`config.mk`:
```
export PLATFORM = asap7
export DESIGN_NAME = imm_ext_pipe_stage
export DESIGN_NICKNAME = d
export VERILOG_FILES = /design/src/rtl/imm_ext_pipe_stage.sv
export SDC_FILE = /design/constraint.sdc
export NUM_CORES = 1
export LEC_CHECK = 0
export ABC_CLOCK_PERIOD_IN_PS = 1696
export BUFFER_PORTS_ARGS = -buffer_cell BUFx2_ASAP7_75t_R
export CAP_MARGIN = 10
export CORE_MARGIN = 1
export CORE_UTILIZATION = 59
export CORNER = WC
export CTS_CLUSTER_DIAMETER = 20
export CTS_CLUSTER_SIZE = 8
export DETAILED_ROUTE_END_ITERATION = 10
export GPL_TIMING_DRIVEN = 0
export PLACE_DENSITY = 0.95
export SLEW_MARGIN = 20
export SYNTH_ARGS = -nofsm -noshare
export SYNTH_HDL_FRONTEND = slang
export SYNTH_SLANG_ARGS = --single-unit
```
`constraint.sdc`:
```
# times in ps, capacitances in fF
create_clock -name clk -period 1696 [get_ports clk]
set_input_delay 0 -clock clk [delete_from_list [all_inputs] [get_ports clk]]
set_output_delay 0 -clock clk [all_outputs]
set_load 5 [all_outputs]
```
`src/rtl/imm_ext_pipe_stage.sv`:
```
// rtl/imm_ext_pipe_stage.sv - Immediate extension stage with 2-entry skid buffer between decode and ALU operand select.
// Build option: define BRANCH_SHIFT_EN to make ext_mode 11 a sign-extended, left-shifted-by-2 branch offset.
module imm_ext_pipe_stage #(
    parameter int IMM_W  = 16,
    parameter int DATA_W = 32
) (
    input  logic              clk,
    input  logic              rst,
    input  logic              flush,
    input  logic              in_valid,
    output logic              in_ready,
    input  logic [DATA_W-1:0] instr,
    input  logic [1:0]        ext_mode,
    output logic              out_valid,
    input  logic              out_ready,
    output logic [DATA_W-1:0] imm_out
);

    typedef enum logic [1:0] {EMPTY, ONE, TWO} state_t;

    state_t            state;
    logic [DATA_W-1:0] head;
    logic [DATA_W-1:0] skid;
    logic [DATA_W-1:0] ext;
    logic [IMM_W-1:0]  imm;
    logic              push;
    logic              pop;

    assign imm = instr[IMM_W-1:0];

    // Upper instruction bits carry opcode/register fields this stage ignores.
    wire unused_instr_bits = &{1'b0, instr[DATA_W-1:IMM_W]};

    always_comb begin
        ext = {{(DATA_W-IMM_W){1'b0}}, imm};
        case (ext_mode)
            2'b01:   ext = {{(DATA_W-IMM_W){imm[IMM_W-1]}}, imm};
            2'b10:   ext = {imm, {(DATA_W-IMM_W){1'b0}}};
`ifdef BRANCH_SHIFT_EN
            2'b11:   ext = {{(DATA_W-IMM_W-2){imm[IMM_W-1]}}, imm, 2'b00};
`else
            2'b11:   ext = {{(DATA_W-IMM_W){1'b0}}, imm};
`endif
            default: ext = {{(DATA_W-IMM_W){1'b0}}, imm};
        endcase
    end

    // Ready depends only on the state register, so there is no combinational path from out_ready.
    assign in_ready  = !rst && (state != TWO);
    assign out_valid = (state != EMPTY);
    assign imm_out   = head;

    assign push = in_valid && in_ready;
    assign pop  = out_valid && out_ready;

    always_ff @(posedge clk or posedge rst) begin
        if (rst) begin
            state <= EMPTY;
            head  <= '0;
            skid  <= '0;
        end else if (flush) begin
            state <= EMPTY;
        end else begin
            case (state)
                EMPTY: begin
                    if (push) begin
                        head  <= ext;
                        state <= ONE;
                    end
                end
                ONE: begin
                    if (push && !pop) begin
                        skid  <= ext;
                        state <= TWO;
                    end else if (push && pop) begin
                        head  <= ext;
                    end else if (pop) begin
                        state <= EMPTY;
                    end
                end
                TWO: begin
                    if (pop) begin
                        head  <= skid;
                        state <= ONE;
                    end
                end
                default: state <= EMPTY;
            endcase
        end
    end

endmodule

```
==> impl_metrics.env, run 1 <==
export IMPL_first_pass_iters=4
export IMPL_setup_viol=0
export IMPL_comb_power_share=0.340
export IMPL_clock_latency_ps=98
export IMPL_drc=0
export IMPL_die_height_um=11.44
export IMPL_vias_per_cell=6.673
export IMPL_final_cell_mix="132 x BUFx2, 66 x DFFASRHQNx1, 66 x TIEHIx1, 54 x INVx1"
export IMPL_post_route_period_util=0.2646
export IMPL_worstHoldPathType="in -> reg"
export IMPL_clock_skew_ps=9.494
export IMPL_worstMarginPinSlew_ps=97.46
export IMPL_mostFrequentLayoutCell="BUFx2"
export IMPL_seq_area_um2=25.02
export IMPL_syn_area_per_cell_um2=0.1390
export IMPL_fin_crit_ps=448.8
export IMPL_critPathKind="reg -> reg"
export IMPL_hold_viol_final=0
export IMPL_clkPwrFrac=0.230
export IMPL_dp_final_hpwl_um=813.6
export IMPL_pwr_share_seq=0.430
export IMPL_dieArea_um2=130.8
export IMPL_start_kind="register"
export IMPL_cts_max_level=3
export IMPL_ctsHoldBuffers=48
export IMPL_route_m4_wl_um=181
export IMPL_p_total_uw=110.2
export IMPL_cts_root_buf="BUFx2"
export IMPL_clk_pin_slew_ps=52
export IMPL_fillerInstances=312
export IMPL_fmax_mhz=2228
export IMPL_synthCells=378
export IMPL_gp_congestion=0.5377
export IMPL_p_leak_uw=0.6794
export IMPL_arrival_ps=518
export IMPL_wl_um=1228
export IMPL_rsz0062_at_grt="false"
export IMPL_floorplan_rows=34
export IMPL_cp_max_fo=10
export IMPL_p_switching_uw=38.76
export IMPL_yosys_register_bits=66
export IMPL_slew_viol_final=0
export IMPL_dr_wl_m3_um=641
export IMPL_peakVddDrop_v=0.0005911
export IMPL_end_kind="register"
export IMPL_coreArea_um2=86.26
export IMPL_maxCapViolations=0
export IMPL_layout_drive_gt1_share=0.3768
export IMPL_synth_distinct_cells=24
export IMPL_numCtsBuffers=9
export IMPL_cts_tree="built"
export IMPL_pwr_density_cell_nw_per_um2=1632
export IMPL_clockBufferDepth=2
export IMPL_synth_seq_area_share=0.4763
export IMPL_finalInstanceArea_um2=67.53
export IMPL_diodes=0
export IMPL_status="completed"
export IMPL_post_cts_setup_buffers=0
export IMPL_overflow=0
export IMPL_grt_max_degree=29
export IMPL_p_int_uw=70.75
export IMPL_io_buffers=56
export IMPL_dpl_instance_area_um2=62.13
export IMPL_initial_core_util=0.6090
export IMPL_required_ps=1766
export IMPL_ys_warn_count=1
export IMPL_grt_first_pass_wirelength_um=1927
export IMPL_drtAntennaViolNets=0
export IMPL_cts_resized_gates=0
export IMPL_grt_pass1_vias=3928
export IMPL_area_growth_pct=28.56
export IMPL_first_iter_violations=107
export IMPL_grt_total_usage=0.1139
export IMPL_nNetsFinal=602
export IMPL_p_sw_frac=0.3517
export IMPL_clkSinkCount=66
export IMPL_setup_tns_ps=0
export IMPL_die_x_um=11.44
export IMPL_wl_m2_um=364
export IMPL_slew_headroom=0.6955
export IMPL_post_drt_wl_per_cell_um=1.931
export IMPL_multi_input_area_um2=22.29
export IMPL_pin_count=73
export IMPL_synthesis_area_um2=52.53
export IMPL_vias=4244
export IMPL_fin_util=0.7830
-- logic make-up after synthesis --
kind of cell	Yosys count	synth area share
AO/OA/AOI/OAI	133	0.2581
AND/OR/NAND/NOR	97	0.1663
other	1	0.0008326
flip-flops	66	0.4763
buffers and inverters	81	0.09853
-- layout make-up --
type,instances,share of cell area
Buffer,25,0.03994
Clock buffer,14,0.02245
Clock inverter,2,0.002591
Inverter,56,0.03735
Multi-Input combinational cell,230,0.3301
Sequential cell,66,0.3705
Tap cell,68,0.02936
Tie cell,66,0.04275
Timing Repair Buffer,109,0.1250
-- synth_stat cells (all sizes together) --
cell type  count  area (µm²)
NAND2         50       4.491
DFFASRHQN     66       25.02
AOI21         32       3.732
AND2           6      0.6415
OR4            1      0.1021
TIEHI          1     0.04374
AO31           1      0.2333
OA21          48       4.899
AO21          50       4.432
OR3           18       1.575
AO221          1      0.1458
INV           56       2.479
AND3          19       1.662
OA211          1      0.1166
NOR2           3      0.2624
BUF           25       2.697
-- worst paths after layout --
| check | end | start | cells after the start | slack, ps |
|---|---|---|---|---|
| worst max-delay path | skid[0] | state[0] | 7 | 1247 |
| worst max register to register | skid[0] | state[0] | 7 | 1247 |
| max in group asynchronous | skid[28] | rst | 7 | 1587 |
| worst min-delay path | skid[10] | instr[10] | 5 | 4 |
| worst min register to register | imm_out[0] | imm_out[0] | 1 | 83 |
| min in group asynchronous | imm_out[11] | rst | 6 | 24 |
-- power by group through the flow --
stage	clock network (µW)	logic [µW]	registers (µW)
floorplan	0	27.4	47.6
global placement	0	34.4	48.1
detailed placement	0	35.3	48.2
CTS	25.1	37.0	47.3
global route	26.3	38.9	47.8
finish	25.3	37.5	47.4
-- critical path, cell delays in order (launching register included) --
cell and delay (ps):
DFFASRHQNx1 133, INVx3 44, AND3x1 65, AND2x4 49
BUFx6f 36, AND3x1 40, BUFx2 28, AO21x1 22
-- registers in the layout (all words and copies together), names as in the netlist --
name     count
skid        32
imm_out     32
state        2
-- through the flow --
step | std cells | hold WS [ps] | setup WS, ps
after global placement | 567 | 47.51 | 971.1
after floorplan | 443 | 14.57 | 1102
final | 636 | 4.061 | 1247
after CTS | 633 | 0.9656 | 1262
after global routing | 636 | 1.144 | 1237
after detailed placement | 569 | 30.35 | 1271
-- metal layers --
layer,track usage,vias up,share of wire
M1,-,1535,-
M7,0,-,0
M6,0,0,0
M2,0.2389,2241,0.30
M4,0.03877,51,0.15
M3,0.2463,417,0.52
M5,0.03141,0,0.033
(Power assumes the default switching activity.)
==> inputs of run 2 (changes only) <==
ABC_CLOCK_PERIOD_IN_PS = 370   (was 1696)
CORE_UTILIZATION = 51   (was 59)
PLACE_DENSITY = 0.88   (was 0.95)
clock period = 370 ps   (was 1696 ps; I/O delays follow)
==> impl_metrics.env, run 2 (synthesized netlist as in run 1, its figures left out) <==
export IMPL_wl_um=1227
export IMPL_drtAntennaViolNets=0
export IMPL_slew_headroom=0.7271
export IMPL_die_x_um=12.15
export IMPL_post_drt_wl_per_cell_um=1.826
export IMPL_post_route_period_util=1.126
export IMPL_status="finished with violations"
export IMPL_p_total_uw=498.0
export IMPL_gp_congestion=0.5482
export IMPL_worstMarginPinSlew_ps=87.32
export IMPL_rsz0062_at_grt="true"
export IMPL_area_growth_pct=35.61
export IMPL_reg2reg_to="imm_out[27]"
export IMPL_clk_pin_slew_ps=57
export IMPL_io_buffers=56
export IMPL_hold_viol_final=0
export IMPL_pwr_density_cell_nw_per_um2=6990
export IMPL_fmax_mhz=2400
export IMPL_pin_count=73
export IMPL_mostFrequentLayoutCell="BUFx2"
export IMPL_numCtsBuffers=9
export IMPL_worstHoldPathType="in -> reg"
export IMPL_nNetsFinal=632
export IMPL_grt_max_degree=68
export IMPL_dp_final_hpwl_um=764.6
export IMPL_clkSinkCount=66
export IMPL_drc=0
export IMPL_clock_latency_ps=99
export IMPL_hold_ws_ps=4.304
export IMPL_dieArea_um2=147.6
export IMPL_cts_tree="built"
export IMPL_critPathLaunch="state[1]"
export IMPL_arrival_ps=485
export IMPL_r2r_cells=8
export IMPL_diodes=0
export IMPL_maxCapViolations=0
export IMPL_regToRegStartpoint="state[1]"
export IMPL_crit_family="flip-flops"
export IMPL_p_leak_uw=0.7845
export IMPL_setup_viol=65
export IMPL_setup_tns_ps=-1558
export IMPL_cp_buffers_inverters=3
export IMPL_critPathSlowestCell="DFFASRHQNx1"
export IMPL_floorplan_rows=37
export IMPL_slew_viol_final=0
export IMPL_cp_depth=8
export IMPL_first_iter_violations=87
export IMPL_peakVddDrop_v=0.002836
export IMPL_overflow=0
export IMPL_cts_max_level=3
export IMPL_placed_cells=573
export IMPL_end_kind="register"
export IMPL_cp_endpoint="imm_out[27]"
export IMPL_hp_start="flush"
export IMPL_vias_per_cell=6.397
export IMPL_grt_first_pass_wirelength_um=1863
export IMPL_cp_common_cell="BUFx12f"
export IMPL_grt_pass1_vias=3940
export IMPL_violations="setup timing"
export IMPL_clockBufferDepth=2
export IMPL_start_kind="register"
export IMPL_setup_slack_ps=-46.64
export IMPL_initial_core_util=0.5207
export IMPL_final_cell_mix="140 x BUFx2, 66 x DFFASRHQNx1, 66 x TIEHIx1, 54 x INVx1, 48 x OA21x2"
export IMPL_first_pass_iters=4
export IMPL_clock_skew_ps=10.49
export IMPL_rrSetupSlack_ps=-47
export IMPL_coreArea_um2=100.9
export IMPL_layout_drive_gt1_share=0.4130
export IMPL_required_ps=438
export IMPL_vias=4299
export IMPL_critPathKind="reg -> reg"
export IMPL_cp_max_fo=11
export IMPL_final_cell_count_no_fill=672
export IMPL_path_cells="BUFx3 -> NAND2x2 -> OR3x1 -> AO31x2 -> BUFx12f -> BUFx12f -> NAND2x1 -> OA21x2"
export IMPL_fin_crit_ps=416.6
export IMPL_die_height_um=12.15
export IMPL_cts_root_buf="BUFx2"
export IMPL_cp_slowest_stage_delay_ps=117
export IMPL_grt_total_usage=0.09615
[run 2: how the worst min path moves through the flow]
| stage | cells past startpoint | slack, ps | endpoint |
|---|---|---|---|
| CTS | 5 | 0.8 | skid[15] |
| floorplan | 2 | 15 | state[0] |
| global placement | 3 | 47 | state[0] |
| detailed placement | 3 | 49 | state[0] |
| global route | 6 | 4 | state[0] |
| finish | 6 | 4 | state[0] |
[run 2: report_power, final]
part           internal [µW]  total (µW)  switching, µW
sequential               191         216           25.4
combinational           80.7         175           93.8
clock                   42.5         107           64.1
total                    314         498            183
[run 2: per-stage QoR]
step           area (µm²)    util  setup WS [ps]
6_report            71.24  0.7062         -46.64
5_1_grt             71.24  0.7062         -55.45
4_1_cts             68.21  0.6761         -29.70
3_5_place_dp        61.79  0.6125         -33.14
3_3_place_gp        61.78  0.6124         -49.14
2_1_floorplan       55.54       -         -14.06
[run 2: worst register-to-register path: stages, from the launching register on]
cell         delay, ps
DFFASRHQNx1        117
BUFx3               42
NAND2x2             14
OR3x1               48
AO31x2              39
BUFx12f             34
BUFx12f             42
NAND2x1             16
OA21x2              35
[run 2: cell type report]
| type | instances | area (µm²) |
|---|---|---|
| clock inverters | 5 | 0.4228 |
| repair buffers | 138 | 11.20 |
| flip-flops and latches | 66 | 25.02 |
| fillers | 470 | 29.64 |
| multi-input cells | 231 | 22.73 |
| tie cells | 66 | 2.887 |
| inverters | 56 | 2.537 |
| well taps | 74 | 2.158 |
| plain buffers | 25 | 3.222 |
| clock buffers | 11 | 1.064 |
[run 2: what timing repair did]
action / in CTS / in global routing
endpoints found under the setup margin: 66 / 60
gates cloned: 1 / 3
hold endpoints to repair: 123 / 16
hold buffers: 53 / 8
setup buffers: 8 / 8
pin swaps: 2 / 4
resized for setup: 8 / 25
[run 2: metal layers]
layer,part of all wire,wire length (µm),global-route usage
M2,0.33,403,0.2111
M3,0.52,632,0.2040
M4,0.11,139,0.02204
M5,0.042,51,0.03280
M6,0,0,0
M7,0,0,0
==> inputs of run 3 (changes only) <==
ABC_CLOCK_PERIOD_IN_PS = 540   (was 370)
CORE_UTILIZATION = 59   (was 51)
PLACE_DENSITY = 0.95   (was 0.88)
SKIP_CTS_REPAIR_TIMING = 1   (was unset)
clock period = 540 ps   (was 370 ps; I/O delays follow)
==> impl_metrics.env, run 3 (synthesized netlist as in run 1, its figures left out) <==
export IMPL_status="completed"
export IMPL_vias_per_cell=6.855
export IMPL_pwr_density_cell_nw_per_um2=5002
export IMPL_floorplan_rows=34
export IMPL_slew_headroom=0.6022
export IMPL_area_growth_pct=28.75
export IMPL_first_pass_iters=4
export IMPL_p_total_uw=338.3
export IMPL_cts_max_level=3
export IMPL_comb_power_share=0.342
export IMPL_pin_count=73
export IMPL_drc=0
export IMPL_die_x_um=11.44
export IMPL_fmax_mhz=2249
export IMPL_peakVddDrop_v=0.001607
export IMPL_p_sw_frac=0.3588
export IMPL_fillerInstances=305
export IMPL_grt_total_usage=0.09690
export IMPL_post_route_period_util=0.8235
export IMPL_hold_ws_ps=4.546
export IMPL_start_kind="register"
export IMPL_setup_tns_ps=0
export IMPL_pwr_share_seq=0.440
export IMPL_p_int_uw=216.2
export IMPL_end_kind="register"
export IMPL_diodes=0
export IMPL_fin_util=0.7841
export IMPL_critPathKind="reg -> reg"
export IMPL_cts_root_buf="BUFx2"
export IMPL_io_buffers=56
export IMPL_final_cell_mix="137 x BUFx2, 66 x DFFASRHQNx1, 66 x TIEHIx1, 54 x INVx1"
export IMPL_crit_family="simple AND/OR/NAND/NOR gates"
export IMPL_clock_latency_ps=96
export IMPL_gp_congestion=0.5430
export IMPL_critPathSlowestCell="DFFASRHQNx1"
export IMPL_numCtsBuffers=9
export IMPL_grt_first_pass_wirelength_um=1679
export IMPL_required_ps=611
export IMPL_mostFrequentLayoutCell="BUFx2"
export IMPL_fin_crit_ps=444.7
export IMPL_clkPwrFrac=0.218
export IMPL_drtAntennaViolNets=0
export IMPL_overflow=0
export IMPL_slew_viol_final=0
export IMPL_clk_pin_slew_ps=50
export IMPL_cp_common_cell="AND3x1"
export IMPL_post_drt_wl_per_cell_um=1.924
export IMPL_setup_viol=0
export IMPL_cp_slowest_stage_delay_ps=134
export IMPL_p_leak_uw=0.6896
export IMPL_layout_drive_gt1_share=0.3822
export IMPL_path_cells="INVx3 -> AND3x1 -> AND2x4 -> BUFx6f -> AND3x1 -> BUFx2 -> AO21x1"
export IMPL_hold_viol_final=0
export IMPL_worstHoldPathType="in -> reg"
export IMPL_rsz0062_at_grt="false"
export IMPL_clockBufferDepth=2
export IMPL_cp_buffers_inverters=3
export IMPL_maxCapViolations=0
export IMPL_initial_core_util=0.6090
export IMPL_coreArea_um2=86.26
export IMPL_cts_tree="built"
export IMPL_vias=4394
export IMPL_worstMarginPinSlew_ps=127.3
export IMPL_first_iter_violations=83
export IMPL_wl_um=1233
export IMPL_clkSinkCount=66
export IMPL_dp_final_hpwl_um=791.2
export IMPL_grt_max_degree=26
export IMPL_arrival_ps=515
export IMPL_p_switching_uw=121.4
export IMPL_clock_skew_ps=8.266
export IMPL_cp_max_fo=10
export IMPL_dieArea_um2=130.8
export IMPL_nNetsFinal=607
export IMPL_die_height_um=11.44
export IMPL_grt_pass1_vias=3566
-- run 3: cell count changes in the layout (fill, tap and decap cells not counted), moves of 2 or more --
cell     change
AND2x4       -2
BUFx3       -13
BUFx6f       -3
BUFx2        -3
NAND2x1      +2
BUFx12f      -2
INVx4        -2
BUFx16f      -2
NAND2x2      -2
-- run 3: layer usage --
layer	part of all wire	vias up	track usage	wire, µm
M2	0.30	2316	0.2154	372
M7	0	-	0	0
M5	0.036	2	0.03172	44
M1	-	1545	-	-
M4	0.15	47	0.02976	181
M3	0.51	484	0.1985	633
M6	0	0	0	0
-- run 3: area by class of cell --
class                      instances  area (µm²)  area share
timing repair buffer             114       8.690      0.1285
inverter                          56       2.522     0.03729
tap                               68       1.983     0.02932
multi-input combinational        230       22.29      0.3296
tie                               66       2.887     0.04268
buffer                            25       2.697     0.03988
clock buffer                      13       1.312     0.01940
clock inverter                     3      0.2333    0.003449
sequential                        66       25.02      0.3699
-- run 3: power by group through the flow --
stage                     Combinational [µW]  Clock, µW  Sequential [µW]
final                                    116       73.7              149
after global placement                   107          0              150
after CTS                                110       73.2              148
after global routing                     120       77.0              150
after detailed placement                 110          0              151
after floorplan                         85.1          0              149
-- run 3: tightest hold or removal path, stage by stage --
cell	delay, ps
BUFx2	23
BUFx2	26
BUFx2	31
AND3x1	24
AO21x1	26
-- run 3: final timing paths --
check                                 start           to  slack, ps  depth (start not counted)
worst max-delay path               state[0]      skid[0]         95                          7
worst min-delay path               instr[4]      skid[4]          5                          5
worst max register to register     state[0]      skid[0]         95                          7
worst min register to register  imm_out[15]  imm_out[15]         83                          1
max in group asynchronous               rst     skid[30]        435                          6
min in group asynchronous               rst   imm_out[4]         24                          6
-- run 3: stage by stage --
stage | std cells | worst slack, ps | instance area [µm²]
after floorplan | 443 | 133.6 | 55.39
after global placement | 567 | 34.75 | 61.45
after detailed placement | 569 | 118.6 | 62.01
after CTS | 585 | 101.7 | 63.55
after global routing | 641 | 79.14 | 67.64
final | 641 | 95.33 | 67.64
